### src/rtl/muldiv_if.sv
// muldiv_if: handshake, operand and result bundle between the CPU control FSM
// (master) and the MULT/DIV sequencer (slave).
//   start/op/rs_val/rt_val : operation request and operands
//   hi_we/lo_we/wdata      : MTHI/MTLO writes
//   busy/done/div_zero     : status back to the control FSM
//   hi/lo                  : HI/LO registers for MFHI/MFLO
interface muldiv_if;
  logic        start;
  logic        op;
  logic [31:0] rs_val;
  logic [31:0] rt_val;
  logic        hi_we;
  logic        lo_we;
  logic [31:0] wdata;
  logic        busy;
  logic        done;
  logic        div_zero;
  logic [31:0] hi;
  logic [31:0] lo;

  modport master (
    output start, op, rs_val, rt_val, hi_we, lo_we, wdata,
    input  busy, done, div_zero, hi, lo
  );

  modport slave (
    input  start, op, rs_val, rt_val, hi_we, lo_we, wdata,
    output busy, done, div_zero, hi, lo
  );
endinterface

### src/rtl/muldiv_controller.sv
// muldiv_controller: sequencer for the multicycle MULT/DIV unit. Owns HI/LO and
// runs a 32-iteration signed Booth multiply or signed restoring divide.
// Ports:
//   clk     : clock, all updates on posedge
//   reset_n : synchronous active-low reset
//   bus     : muldiv_if.slave (request, MTHI/MTLO writes, status, HI/LO)
// Build option: MULDIV_DIVZERO_EXC_EN -- DIV by zero finishes one cycle after
// accept with div_zero pulsed and HI/LO untouched; otherwise it runs the full
// divide, HI gets the dividend and LO gets all ones, div_zero stays 0.
//
// state     | meaning
// ----------+-----------------------------------------------------------
// S_IDLE    | waiting for start; MTHI/MTLO writes honoured
// S_MUL_RUN | ITER Booth add/sub + arithmetic shift steps
// S_DIV_RUN | ITER restoring shift/subtract steps on magnitudes
// S_DIV_FIX | sign correction of quotient/remainder, HI/LO written
// S_FINISH  | done pulse, HI/LO already hold the result
module muldiv_controller #(
  parameter int ITER = 32
) (
  input  logic     clk,
  input  logic     reset_n,
  muldiv_if.slave  bus
);

  localparam int CW = $clog2(ITER);

  typedef enum logic [2:0] {
    S_IDLE,
    S_MUL_RUN,
    S_DIV_RUN,
    S_DIV_FIX,
    S_FINISH
  } state_t;

  state_t          state_q, state_d;
  logic [CW-1:0]   cnt_q, cnt_d;
  logic [32:0]     a_q, a_d;       // Booth accumulator / divide remainder
  logic [31:0]     q_q, q_d;       // multiplier / dividend-then-quotient
  logic            q1_q, q1_d;
  logic [32:0]     m_q, m_d;       // multiplicand (sign-ext) / divisor magnitude
  logic [31:0]     hi_q, hi_d;
  logic [31:0]     lo_q, lo_d;
  logic            neg_quo_q, neg_quo_d;
  logic            neg_rem_q, neg_rem_d;
  logic            dz_q, dz_d;

  logic [31:0]     rs_abs, rt_abs;
  logic [32:0]     booth_sum;
  logic [32:0]     mul_a_nx;
  logic [31:0]     mul_q_nx;
  logic [32:0]     div_shift, div_diff;
  logic            div_qbit;
  logic            last_iter;

  assign rs_abs = bus.rs_val[31] ? (~bus.rs_val + 32'd1) : bus.rs_val;
  assign rt_abs = bus.rt_val[31] ? (~bus.rt_val + 32'd1) : bus.rt_val;

  always_comb begin
    booth_sum = a_q;
    case ({q_q[0], q1_q})
      2'b01:   booth_sum = a_q + m_q;
      2'b10:   booth_sum = a_q - m_q;
      default: booth_sum = a_q;
    endcase
  end

  // Arithmetic right shift of {A,Q,Q_1} after the Booth add/sub.
  assign mul_a_nx = {booth_sum[32], booth_sum[32:1]};
  assign mul_q_nx = {booth_sum[0], q_q[31:1]};

  // Remainder stays below 2^32, so bit 32 of the difference is a valid borrow.
  assign div_shift = {a_q[31:0], q_q[31]};
  assign div_diff  = div_shift - m_q;
  assign div_qbit  = ~div_diff[32];

  assign last_iter = (cnt_q == CW'(ITER - 1));

  always_ff @(posedge clk) begin
    if (!reset_n) begin
      state_q   <= S_IDLE;
      cnt_q     <= '0;
      a_q       <= '0;
      q_q       <= '0;
      q1_q      <= 1'b0;
      m_q       <= '0;
      hi_q      <= '0;
      lo_q      <= '0;
      neg_quo_q <= 1'b0;
      neg_rem_q <= 1'b0;
      dz_q      <= 1'b0;
    end else begin
      state_q   <= state_d;
      cnt_q     <= cnt_d;
      a_q       <= a_d;
      q_q       <= q_d;
      q1_q      <= q1_d;
      m_q       <= m_d;
      hi_q      <= hi_d;
      lo_q      <= lo_d;
      neg_quo_q <= neg_quo_d;
      neg_rem_q <= neg_rem_d;
      dz_q      <= dz_d;
    end
  end

  always_comb begin
    state_d   = state_q;
    cnt_d     = cnt_q;
    a_d       = a_q;
    q_d       = q_q;
    q1_d      = q1_q;
    m_d       = m_q;
    hi_d      = hi_q;
    lo_d      = lo_q;
    neg_quo_d = neg_quo_q;
    neg_rem_d = neg_rem_q;
    dz_d      = dz_q;

    case (state_q)
      S_IDLE: begin
        if (bus.hi_we) hi_d = bus.wdata;
        if (bus.lo_we) lo_d = bus.wdata;
        if (bus.start) begin
          cnt_d = '0;
          a_d   = '0;
          q1_d  = 1'b0;
          dz_d  = bus.op && (bus.rt_val == 32'd0);
          if (!bus.op) begin
            q_d     = bus.rt_val;
            m_d     = {bus.rs_val[31], bus.rs_val};
            state_d = S_MUL_RUN;
          end else begin
            q_d       = rs_abs;
            m_d       = {1'b0, rt_abs};
            neg_quo_d = bus.rs_val[31] ^ bus.rt_val[31];
            neg_rem_d = bus.rs_val[31];
            state_d   = S_DIV_RUN;
`ifdef MULDIV_DIVZERO_EXC_EN
            if (bus.rt_val == 32'd0) state_d = S_FINISH;
`endif
          end
        end
      end

      S_MUL_RUN: begin
        a_d   = mul_a_nx;
        q_d   = mul_q_nx;
        q1_d  = q_q[0];
        cnt_d = cnt_q + 1'b1;
        if (last_iter) begin
          hi_d    = mul_a_nx[31:0];
          lo_d    = mul_q_nx;
          state_d = S_FINISH;
        end
      end

      S_DIV_RUN: begin
        a_d   = div_qbit ? div_diff : div_shift;
        q_d   = {q_q[30:0], div_qbit};
        cnt_d = cnt_q + 1'b1;
        if (last_iter) state_d = S_DIV_FIX;
      end

      S_DIV_FIX: begin
        // With a zero divisor the remainder ends up as |rs|, so the sign fix
        // below already restores rs_val in HI; only LO needs forcing.
        hi_d    = neg_rem_q ? (~a_q[31:0] + 32'd1) : a_q[31:0];
        lo_d    = dz_q ? 32'hFFFF_FFFF
                       : (neg_quo_q ? (~q_q + 32'd1) : q_q);
        state_d = S_FINISH;
      end

      S_FINISH: state_d = S_IDLE;

      default:  state_d = S_IDLE;
    endcase
  end

  assign bus.busy = (state_q != S_IDLE);
  assign bus.done = (state_q == S_FINISH);
  assign bus.hi   = hi_q;
  assign bus.lo   = lo_q;
`ifdef MULDIV_DIVZERO_EXC_EN
  assign bus.div_zero = (state_q == S_FINISH) && dz_q;
`else
  assign bus.div_zero = 1'b0;
`endif

endmodule

### src/flat_wrapper.sv
// flat-port wrapper written by rule: the top's interface ports become plain ports
module muldiv_controller_flat 
#(
  parameter int ITER = 32
)
  (clk, reset_n, bus_start, bus_op, bus_rs_val, bus_rt_val, bus_hi_we, bus_lo_we, bus_wdata, bus_busy, bus_done, bus_div_zero, bus_hi, bus_lo);
  muldiv_if bus_i ();
  input  logic clk;
  input  logic reset_n;
  input wire logic [$bits(bus_i.start)-1:0] bus_start;
  input wire logic [$bits(bus_i.op)-1:0] bus_op;
  input wire logic [$bits(bus_i.rs_val)-1:0] bus_rs_val;
  input wire logic [$bits(bus_i.rt_val)-1:0] bus_rt_val;
  input wire logic [$bits(bus_i.hi_we)-1:0] bus_hi_we;
  input wire logic [$bits(bus_i.lo_we)-1:0] bus_lo_we;
  input wire logic [$bits(bus_i.wdata)-1:0] bus_wdata;
  output wire logic [$bits(bus_i.busy)-1:0] bus_busy;
  output wire logic [$bits(bus_i.done)-1:0] bus_done;
  output wire logic [$bits(bus_i.div_zero)-1:0] bus_div_zero;
  output wire logic [$bits(bus_i.hi)-1:0] bus_hi;
  output wire logic [$bits(bus_i.lo)-1:0] bus_lo;
  assign bus_i.start = bus_start;
  assign bus_i.op = bus_op;
  assign bus_i.rs_val = bus_rs_val;
  assign bus_i.rt_val = bus_rt_val;
  assign bus_i.hi_we = bus_hi_we;
  assign bus_i.lo_we = bus_lo_we;
  assign bus_i.wdata = bus_wdata;
  assign bus_busy = bus_i.busy;
  assign bus_done = bus_i.done;
  assign bus_div_zero = bus_i.div_zero;
  assign bus_hi = bus_i.hi;
  assign bus_lo = bus_i.lo;
  muldiv_controller #(.ITER(ITER)) u_core (.clk(clk), .reset_n(reset_n), .bus(bus_i));
endmodule
### config.mk
export PLATFORM = ihp-sg13g2
export DESIGN_NAME = muldiv_controller_flat
export DESIGN_NICKNAME = d
export VERILOG_FILES = /design/src/rtl/muldiv_if.sv /design/src/rtl/muldiv_controller.sv /design/src/flat_wrapper.sv
export SDC_FILE = /design/constraint.sdc
export NUM_CORES = 1
export LEC_CHECK = 0
export ABC_AREA = 0
export ABC_CLOCK_PERIOD_IN_PS = 3000
export BUFFER_PORTS_ARGS = -buffer_cell sg13g2_buf_2
export CORE_MARGIN = 20
export CORE_UTILIZATION = 55
export DETAILED_ROUTE_END_ITERATION = 16
export HOLD_SLACK_MARGIN = 0.06
export PLACE_DENSITY = 0.87
export SLEW_MARGIN = 30
export SYNTH_ARGS = -nofsm -noshare
export SYNTH_HDL_FRONTEND = slang
export SYNTH_SLANG_ARGS = --single-unit
### constraint.sdc
create_clock -name clk -period 3 [get_ports clk]
set_input_delay 0.6 -clock clk [delete_from_list [all_inputs] [get_ports clk]]
set_output_delay 0.6 -clock clk [all_outputs]
set_load 0.02 [all_outputs]
==> results of run 1 <==
==> per-stage QoR <==
stage / power, mW / instance area, um^2 / hold slack [ns] / util / worst slack [ns]
2_1_floorplan: 13.0 / 34300 / 0.287 / - / -0.185
3_3_place_gp: 16.2 / 37100 / 0.288 / 0.637 / -0.169
3_5_place_dp: 16.6 / 37100 / 0.295 / 0.637 / -0.330
4_1_cts: 20.0 / 39700 / 0.306 / 0.682 / -0.156
5_1_grt: 22.6 / 40700 / 0.333 / 0.699 / -0.735
6_report: 21.8 / 40700 / 0.306 / 0.699 / -0.611
==> where the power goes <==
| group | internal (mW) | switching [mW] |
|---|---|---|
| combinational | 5.67 | 8.58 |
| sequential | 4.33 | 0.726 |
| clock | 1.60 | 0.884 |
==> repair_timing <==
action                     in CTS  in global routing
gates resized for setup        81                 99
pin swaps                      97                 84
setup buffers                  88                 79
setup endpoints to repair      48                 58
==> worst paths after layout <==
| kind | from | end | slack, ns | depth (start not counted) |
|---|---|---|---|---|
| setup / recovery | u_core.m_q[1] | u_core.bus.hi[30] | -0.61 | 25 |
| hold / removal | u_core.bus.lo[4] | u_core.bus.lo[4] | 0.31 | 2 |
| setup reg to reg | u_core.m_q[1] | u_core.bus.hi[30] | -0.61 | 25 |
| hold reg to reg | u_core.bus.lo[4] | u_core.bus.lo[4] | 0.31 | 2 |
==> final cells by class <==
type | count | area (um^2)
Fill cell | 2501 | 17500
Clock inverter | 14 | 76.2
Clock buffer | 49 | 1500
Timing Repair Buffer | 904 | 7500
Multi-Input combinational cell | 2076 | 21400
Tie cell | 175 | 1270
Sequential cell | 174 | 8530
Inverter | 72 | 394
==> layer usage <==
metal | vias to the layer above | GRT usage | share of wire
Metal1 | 10647 | - | -
Metal4 | 266 | 0.0399 | 0.20
Metal5 | - | 0.00246 | 0.021
Metal3 | 3120 | 0.238 | 0.38
Metal2 | 11181 | 0.397 | 0.39
==> registers in the layout (all words and copies together) (netlist names) <==
| signal | cells |
|---|---|
| u_core.a_q | 33 |
| u_core.bus.hi | 32 |
| u_core.bus.lo | 32 |
| u_core.cnt_q | 5 |
| u_core.dz_q | 1 |
| u_core.m_q | 33 |
| u_core.neg_quo_q | 1 |
| u_core.neg_rem_q | 1 |
| u_core.q1_q | 1 |
| u_core.q_q | 32 |
| u_core.state_q | 3 |
==> worst max-delay path, stage by stage (launching register included) <==
cell,delay (ns)
dfrbpq_1,0.24
nor4_2,0.17
buf_2,0.15
nand4_1,0.11
buf_4,0.14
buf_8,0.09
o21ai_1,0.12
buf_1,0.12
xor2_1,0.12
buf_1,0.10
nor2_2,0.10
o21ai_1,0.15
nand2_1,0.10
nand2b_1,0.13
a21o_1,0.17
a221oi_1,0.32
buf_1,0.15
nand2b_1,0.08
a21oi_2,0.09
buf_2,0.09
xnor2_1,0.08
nor2_2,0.11
xnor2_1,0.15
nor2_2,0.09
a221oi_1,0.18
a21oi_1,0.13
==> cells by family after synthesis <==
group / synth area share
AOI/OAI and AO/OA: 0.247
xor gates and xnor gates: 0.124
other: 0.000441
buffers and inverters: 0.108
muxes: 0.00717
and+or+nand+nor: 0.254
DFF: 0.259
==> cell usage in the layout (no fill, tap or decap), types with 28 or more instances in the layout <==
cell type,Yosys,final
a221oi_1,113,113
xnor2_1,211,211
nor2_1,315,283
or3_1,28,28
and2_1,32,31
buf_2,46,240
nor2_2,4,36
a21oi_2,4,37
nor3_1,67,57
nand3_1,46,46
inv_1,71,85
tiehi,1,174
dfrbpq_1,174,169
buf_8,5,54
a22oi_1,53,53
xor2_1,71,71
nand2b_1,64,64
buf_1,304,630
or2_1,42,42
nand2_1,237,213
o21ai_1,282,282
nor2b_1,45,39
a21oi_1,324,291
==> reports/metrics.yaml, run 1 <==
outcome:
  status: "complete, but fails checks"
  violations: "fanout limit, setup timing"
global_route:
  grt_pass1_vias: 21629
  global_route.overflow_total: 0
  antenna_found_initial: 0
  grt_max_degree: 17
  grt_pass1_wl_mm: 156
  grt_usage: 0.164
worst_setup_path:
  start_kind: "flop"
  crit_required_ns: 3.25
  crit_type: "flop to flop"
  crit_arrival_ns: 3.86
  path_max_fanout: 7
  end_kind: "flop"
timing:
  tns_ns: -20.42
  setup_viol: 56
  slew_violations: 0
  final_hold_viol_count: 0
  fin_crit_ns: 3.61
  fin_crit_sh: 1.20
  fmax_ghz: 0.277
  rsz0062_at_grt: "true"
  fin_skew_ns: 0.0175
  slew_headroom: 0.806
  worst_pin_slew_ns: 0.487
  drv_fanout: 1
  setup_ws_ns: -0.611
floorplanning:
  die_w_um: 285
  initial_core_util: 0.565
  rows: 63
  die_h_um: 285
  taps: 0
  dieArea_um2: 81000
  io_pins: 169
  core-area_um2: 58200
job:
  max_cap_violations: 0
logic_synthesis:
  yosysTopAreaCellShare: 0.259
  synth_area_leader_cell: "dfrbpq_1"
  netlist_instances: 2706
  yosysSeqAreaShare: 0.259
  synth.area.top_cells: "dfrbpq_1 26%, xnor2_1 9.3%, a21oi_1 8.9%"
  syn_avg_cell_area_um2: 12.2
  netlist_area_um2: 32900
  synth-seq-cells: 174
  synth.most_common_cell: "a21oi_1"
  synth_cell_types: 38
  synth_common_cells: "324 x a21oi_1, 315 x nor2_1, 304 x buf_1"
  synth_warnings: 1
  synth_flop_cell: "dfrbpq_1"
clocking:
  path_clk_slew_ns: 0.03
  cts_num_sinks: 174
  clkLatencyLatePin_ns: 0.40
  cts_tree: "built"
  ctsLongestPathBuffers: 3
  cts_made_buffers: 49
  cts_root_buf: "buf_8"
  h-tree-depth: 5
  postCtsHoldBufs: 0
drt:
  drtPass1Iterations: 5
  drt-metal2-wl_mm: 44.5
  metal3_length_mm: 43.3
  routedWlPerCell_um: 32.6
  route.detailed.drc: 0
  route.metal4.wl_mm: 22.9
  vias: 25214
  ant_nets: 0
  drt_iter0_drc: 3046
  routed_wl_mm: 113
  drt-vias-per-instance: 7.28
place:
  gp_congestion: 0.578
  port_buffers: 167
  place.detailed.hpwl_mm: 77.1
  post-place-cells: 3253
pwr:
  ir_drop_uv: 20400
  power_density_nw_per_um2: 536
  leakage_nw: 1410
finish:
  area_growth_pct: 23.6
  drive_above_1_share: 0.135
  stdcell_count: 3464
  n_antenna_cell: 0
  nets: 3554
hold_path:
  hold_path_class: "flop to flop"
(Power assumes the default switching activity.)
==> run 2: changes to the inputs <==
- PLACE_DENSITY: 0.87 -> 0.77
==> run 2 against run 1 <==
Effect of this change: the run still ends with fanout limit, setup timing unresolved; clock-buffer cell count unchanged; routed wire length down 12%; setup slack better by 0.15 ns; critical path depth up 1; cell area down 1.2%; non-clock buffer count down 44; sequential power down 2%; hold slack better by 0.0018 ns; clock skew down 0.00087 ns; clock power down 2%; critical endpoint is now u_core.bus.hi[22]; largest cell class unchanged; largest power group unchanged; highest routed layer unchanged.
==> reports/metrics.yaml, run 2 (synthesis gave the netlist of run 1 again) <==
finish:
  multi_input_comb_area_um2: 21300  # -0.61%
  drive_above_1_share: 0.127  # -0.00733
  nets: 3510  # -1.2%
  final_area_um2: 40200  # -1.2%
  final_common_cell: "buf_1"
  layout_common_cells: "593 x buf_1, 298 x a21oi_1, 291 x nor2_1, 282 x o21ai_1, 238 x buf_2"
  area_growth_pct: 22.1
  final.fill_count: 2879  # +15%
  stdcell_count: 3420  # -1.3%
  seq_area_um2: 8530  # about the same
  n_antenna_cell: 0  # unchanged
  largestRegisters: "u_core.a_q x33, u_core.m_q x33"
pwr:
  p_sw_mw: 9.56  # -6.2%
  power_frac_clock: 0.114  # about the same
  leakage_nw: 1370  # -2.7%
  pwr-share-seq: 0.233  # about the same
  p_sw_frac: 0.449  # -0.0189
  power_density_nw_per_um2: 530  # -1.1%
  ir_drop_uv: 18400  # -9.5%
  p_int_mw: 11.7  # +1.2%
  p_total_mw: 21.3  # -2.3%
  combPwrFrac: 0.653  # about the same
outcome:
  status: "complete, but fails checks"
  violations: "fanout limit, setup timing"
worst_setup_path:
  end_kind: "flop"
  crit_required_ns: 3.25  # about the same
  crit_path_max_incr_delay_ns: 0.24  # -0.08 ns
  crit_arrival_ns: 3.71  # -0.15 ns
  start_kind: "flop"
  path_max_fanout: 6  # -1
  crit_type: "flop to flop"
  critPathSlowestCell: "or4_1"
timing:
  fin_crit_ns: 3.46  # -0.154 ns
  fin_crit_sh: 1.15  # -0.0514
  setup_viol: 48  # -14%
  slew_violations: 0  # unchanged
  worst_pin_slew_ns: 0.440  # -0.0466 ns
  setup_ws_ns: -0.457  # +0.154 ns
  drv_fanout: 1  # unchanged
  fin_hold_ws_ns: 0.308  # +0.00184 ns
  slew_headroom: 0.824  # +0.0186
  rsz0062_at_grt: "true"
  fmax_ghz: 0.289  # +4.5%
  final_hold_viol_count: 0  # unchanged
  fin_skew_ns: 0.0166  # -0.000872 ns
global_route:
  grt_max_degree: 17  # unchanged
  global_route.overflow_total: 0  # unchanged
  grt_pass1_wl_mm: 147  # -5.8%
  antenna_found_initial: 0  # unchanged
  grt_usage: 0.156  # -0.00809
  grt_pass1_vias: 20762  # -4.0%
clocking:
  postCtsHoldBufs: 0  # unchanged
  cts_num_sinks: 174  # unchanged
  cts_root_buf: "buf_8"
  h-tree-depth: 5  # unchanged
  ctsLongestPathBuffers: 3  # unchanged
  path_clk_slew_ns: 0.03  # about the same
  clkLatencyLatePin_ns: 0.39  # about the same
  cts_tree: "built"
  cts_made_buffers: 49  # unchanged
drt:
  route.detailed.drc: 0  # unchanged
  drt_iter0_drc: 2191  # -28%
  routedWlPerCell_um: 29.2  # -10%
  ant_nets: 0  # unchanged
  vias: 22495  # -11%
  drt-vias-per-instance: 6.58  # -9.6%
  routed_wl_mm: 99.9  # -12%
  drtPass1Iterations: 5  # unchanged
place:
  dpl_worst_slack_ns: -0.359  # -0.0286 ns
  port_buffers: 167  # unchanged
  place.detailed.hpwl_mm: 79.3  # +2.8%
  post-place-cells: 3242  # -0.34%
  gp_congestion: 0.578  # -0.10%
  dpl-instance-area_um2: 36900  # -0.31%
floorplanning:
  core-area_um2: 58200  # unchanged
  dieArea_um2: 81000  # unchanged
  io_pins: 169  # unchanged
  initial_core_util: 0.565  # unchanged
  rows: 63  # unchanged
  taps: 0  # unchanged
  die_w_um: 285  # unchanged
  die_h_um: 285  # unchanged
job:
  max_cap_violations: 0  # unchanged
hold_path:
  hold_path_class: "flop to flop"
[run 2: cell count changes in the layout (fill, tap and decap cells not counted), moves of 3 or more]
cell	previous run	this run
buf_4	11	6
nor4_1	15	18
buf_1	630	593
a21oi_1	291	298
a21oi_2	37	30
nor2_2	36	28
nand2_2	26	23
nor4_2	18	15
nor3_2	12	9
nand2_1	213	216
nor2_1	283	291
nor3_1	57	60
[run 2: layout make-up]
class	count	area share
sequential	174	0.212
clock inverter	14	0.00190
timing repair buffer	860	0.178
tie	175	0.0316
multi-input combinational	2076	0.529
clock buffer	49	0.0374
inverter	72	0.00980
[run 2: repair_timing]
| action | in CTS | in global routing |
|---|---|---|
| endpoints found under the setup margin | 48 | 55 |
| setup buffers | 126 | 35 |
| resized for setup | 91 | 62 |
| pin swaps | 74 | 88 |
[run 2: worst paths after layout]
path,from,endpoint,slack (ns),cells after the start
setup reg to reg,u_core.m_q[3],u_core.bus.hi[22],-0.46,26
hold / removal,u_core.bus.lo[4],u_core.bus.lo[4],0.31,2
hold reg to reg,u_core.bus.lo[4],u_core.bus.lo[4],0.31,2
setup / recovery,u_core.m_q[3],u_core.bus.hi[22],-0.46,26
[run 2: critical path, delay by kind of cell, from the launching register on]
| kind | cells | cell delay [ns] |
|---|---|---|
| AND/OR/NAND/NOR | 11 | 1.49 |
| XOR/XNOR | 2 | 0.26 |
| AO/OA/AOI/OAI | 5 | 0.57 |
| buffers and inverters | 8 | 0.83 |
| flip-flops | 1 | 0.20 |
[run 2: layer usage]
layer	wire, um	track usage
Metal2	42800	0.368
Metal3	42900	0.243
Metal4	13400	0.0282
Metal5	846	0.00136
[run 2: power by group through the flow]
| stage | combinational [mW] | sequential (mW) | clock (mW) |
|---|---|---|---|
| final | 13.9 | 4.97 | 2.43 |
| after global routing | 14.9 | 5.02 | 2.52 |
| after CTS | 12.8 | 4.94 | 2.43 |
| after detailed placement | 11.7 | 4.96 | 0 |
| after global placement | 11.4 | 4.93 | 0 |
| after floorplan | 8.29 | 4.71 | 0 |
[run 2: stage by stage]
| stage | setup TNS [ns] | utilization |
|---|---|---|
| CTS | -1.49 | 0.684 |
| global placement | -6.65 | 0.635 |
| global route | -21.37 | 0.690 |
| floorplan | -0.593 | - |
| detailed placement | -10.21 | 0.635 |
| finish | -12.78 | 0.690 |
==> run 3: changes to the inputs <==
- CELL_PAD_IN_SITES_DETAIL_PLACEMENT: default -> 0
- CELL_PAD_IN_SITES_GLOBAL_PLACEMENT: default -> 2
- CORE_UTILIZATION: 55 -> 35
- PLACE_DENSITY: 0.77 -> default
- PLACE_DENSITY_LB_ADDON: default -> 0.1
==> run 3 against run 2 <==
Effect of this change: the run still ends with fanout limit, setup timing unresolved; combinational power rose by 6%; critical path depth grew 9; total power increased by 8.2%; setup slack improved by 0.11 ns; hold slack lost 0.0023 ns; critical path type unchanged.
==> reports/metrics.yaml, run 3 (synthesis gave the netlist of run 1 again) <==
outcome:
  status: "complete, but fails checks"
  violations: "fanout limit, setup timing"
place:
  port_buffers: 167  # unchanged
  place.detailed.hpwl_mm: 92.0  # +16%
  gp_congestion: 0.525  # -9.2%
worst_setup_path:
  crit_arrival_ns: 3.53  # -0.18 ns
  rr_startpoint: "u_core.m_q[2]"
  crit_required_ns: 3.18  # -0.07 ns
  crit_path_start: "u_core.m_q[2]"
  critPathSlowestCell: "nor4_2"
  crit_path_max_incr_delay_ns: 0.21  # -0.03 ns
  crit_type: "flop to flop"
  end_kind: "flop"
  crit_path_frequent_cell: "buf_1"
  path_max_fanout: 7  # +1
  start_kind: "flop"
clocking:
  path_clk_slew_ns: 0.02  # about the same
  cts_tree: "built"
  ctsLongestPathBuffers: 3  # unchanged
  postCtsHoldBufs: 0  # unchanged
  cts_made_buffers: 49  # unchanged
  cts_num_sinks: 174  # unchanged
  cts_root_buf: "buf_16"
  clkLatencyLatePin_ns: 0.31  # -0.08 ns
  h-tree-depth: 5  # unchanged
drt:
  drt-vias-per-instance: 6.12  # -6.9%
  ant_nets: 0  # unchanged
  routedWlPerCell_um: 31.4  # +7.4%
  drtPass1Iterations: 5  # unchanged
  routed_wl_mm: 112  # +12%
  vias: 21874  # -2.8%
  drt_iter0_drc: 1485  # -32%
  route.detailed.drc: 0  # unchanged
hold_path:
  hold_path_class: "flop to flop"
  hp-start: "u_core.bus.lo[1]"
floorplanning:
  die_h_um: 347  # +22%
  die_w_um: 347  # +22%
  taps: 0  # unchanged
  io_pins: 169  # unchanged
  initial_core_util: 0.355  # -0.210
  core-area_um2: 92600  # +59%
  dieArea_um2: 120000  # +48%
  rows: 80  # +27%
global_route:
  antenna_found_initial: 0  # unchanged
  global_route.overflow_total: 0  # unchanged
  grt_pass1_wl_mm: 163  # +11%
  grt_max_degree: 17  # unchanged
  grt_usage: 0.119  # -0.0366
  grt_pass1_vias: 21365  # +2.9%
finish:
  drive_above_1_share: 0.133  # +0.00547
  layout_common_cells: "734 x buf_1, 297 x a21oi_1, 287 x nor2_1, 282 x o21ai_1, 236 x buf_2"
  largestRegisters: "u_core.a_q x33, u_core.m_q x33"
  area_growth_pct: 28.7
  fin_util: 0.457  # -0.233
  final_common_cell: "buf_1"
  nets: 3663  # +4.4%
  final.fill_count: 5974  # +110%
  n_antenna_cell: 0  # unchanged
timing:
  final_hold_viol_count: 0  # unchanged
  fin_skew_ns: 0.0179  # +0.00124 ns
  setup_viol: 45  # -6.3%
  fmax_ghz: 0.299  # +3.3%
  fin_crit_ns: 3.35  # -0.109 ns
  fin_hold_ws_ns: 0.305  # -0.00233 ns
  worst_pin_slew_ns: 0.382  # -0.0584 ns
  setup_ws_ns: -0.347  # +0.109 ns
  fin_crit_sh: 1.12  # -0.0365
  rsz0062_at_grt: "true"
  slew_headroom: 0.848  # +0.0233
  drv_fanout: 1  # unchanged
  slew_violations: 0  # unchanged
pwr:
  p_total_mw: 23.0  # +8.2%
  leakage_nw: 3320  # +140%
  ir_drop_uv: 12900  # -30%
  power_density_nw_per_um2: 544  # +2.6%
job:
  max_cap_violations: 0  # unchanged
## run 3: path summary, 6_finish.rpt
path / to / slack, ns / cells past startpoint
worst max register to register: u_core.bus.hi[22] / -0.35 / 35
worst max-delay path: u_core.bus.hi[22] / -0.35 / 35
worst min register to register: u_core.bus.lo[1] / 0.31 / 2
worst min-delay path: u_core.bus.lo[1] / 0.31 / 2
## run 3: worst max-delay path, delay by kind of cell, from the launching register on
kind	cells	cell delay, ns
buf+inv	23	1.74
simple gates	7	0.79
flops	1	0.19
compound gates	2	0.19
xor+xnor	2	0.18
mux	1	0.14
## run 3: through the flow
stage	setup TNS, ns	setup WS (ns)	cell area [um^2]	std cells
after global placement	-7.65	-0.462	37600	3321
after detailed placement	-11.66	-0.514	37600	3321
after CTS	-2.54	-0.207	41600	3530
after global routing	-20.98	-0.557	42300	3573
final	-9.60	-0.347	42300	3573
after floorplan	-0.593	-0.185	34300	2879
## run 3: area by class of cell
| class | count | area (um^2) | share of cell area |
|---|---|---|---|
| clock buffers | 49 | 2220 | 0.0525 |
| clock inverters | 14 | 76.2 | 0.00180 |
| inverters | 72 | 394 | 0.00930 |
| multi-input cells | 2076 | 21400 | 0.505 |
| flip-flops and latches | 174 | 8540 | 0.202 |
| tie cells | 175 | 1270 | 0.0300 |
| repair buffers | 1013 | 8470 | 0.200 |
## run 3: repair_timing
action	in CTS	in global routing
setup buffers	151	95
setup endpoints to repair	48	60
pin swaps	95	112
resized for setup	112	79
## run 3: metal layers
| metal | track usage | up-vias | part of all wire | wire length [um] |
|---|---|---|---|---|
| Metal5 | 0 | - | 0.00027 | 30 |
| Metal3 | 0.192 | 743 | 0.45 | 50000 |
| Metal1 | - | 10883 | - | - |
| Metal4 | 0.00700 | 9 | 0.052 | 5800 |
| Metal2 | 0.289 | 10239 | 0.50 | 56300 |
## run 3: report_power, final
| group | switching, mW | internal, mW |
|---|---|---|
| clock network | 0.994 | 2.38 |
| registers | 0.606 | 4.34 |
| logic | 8.30 | 6.41 |
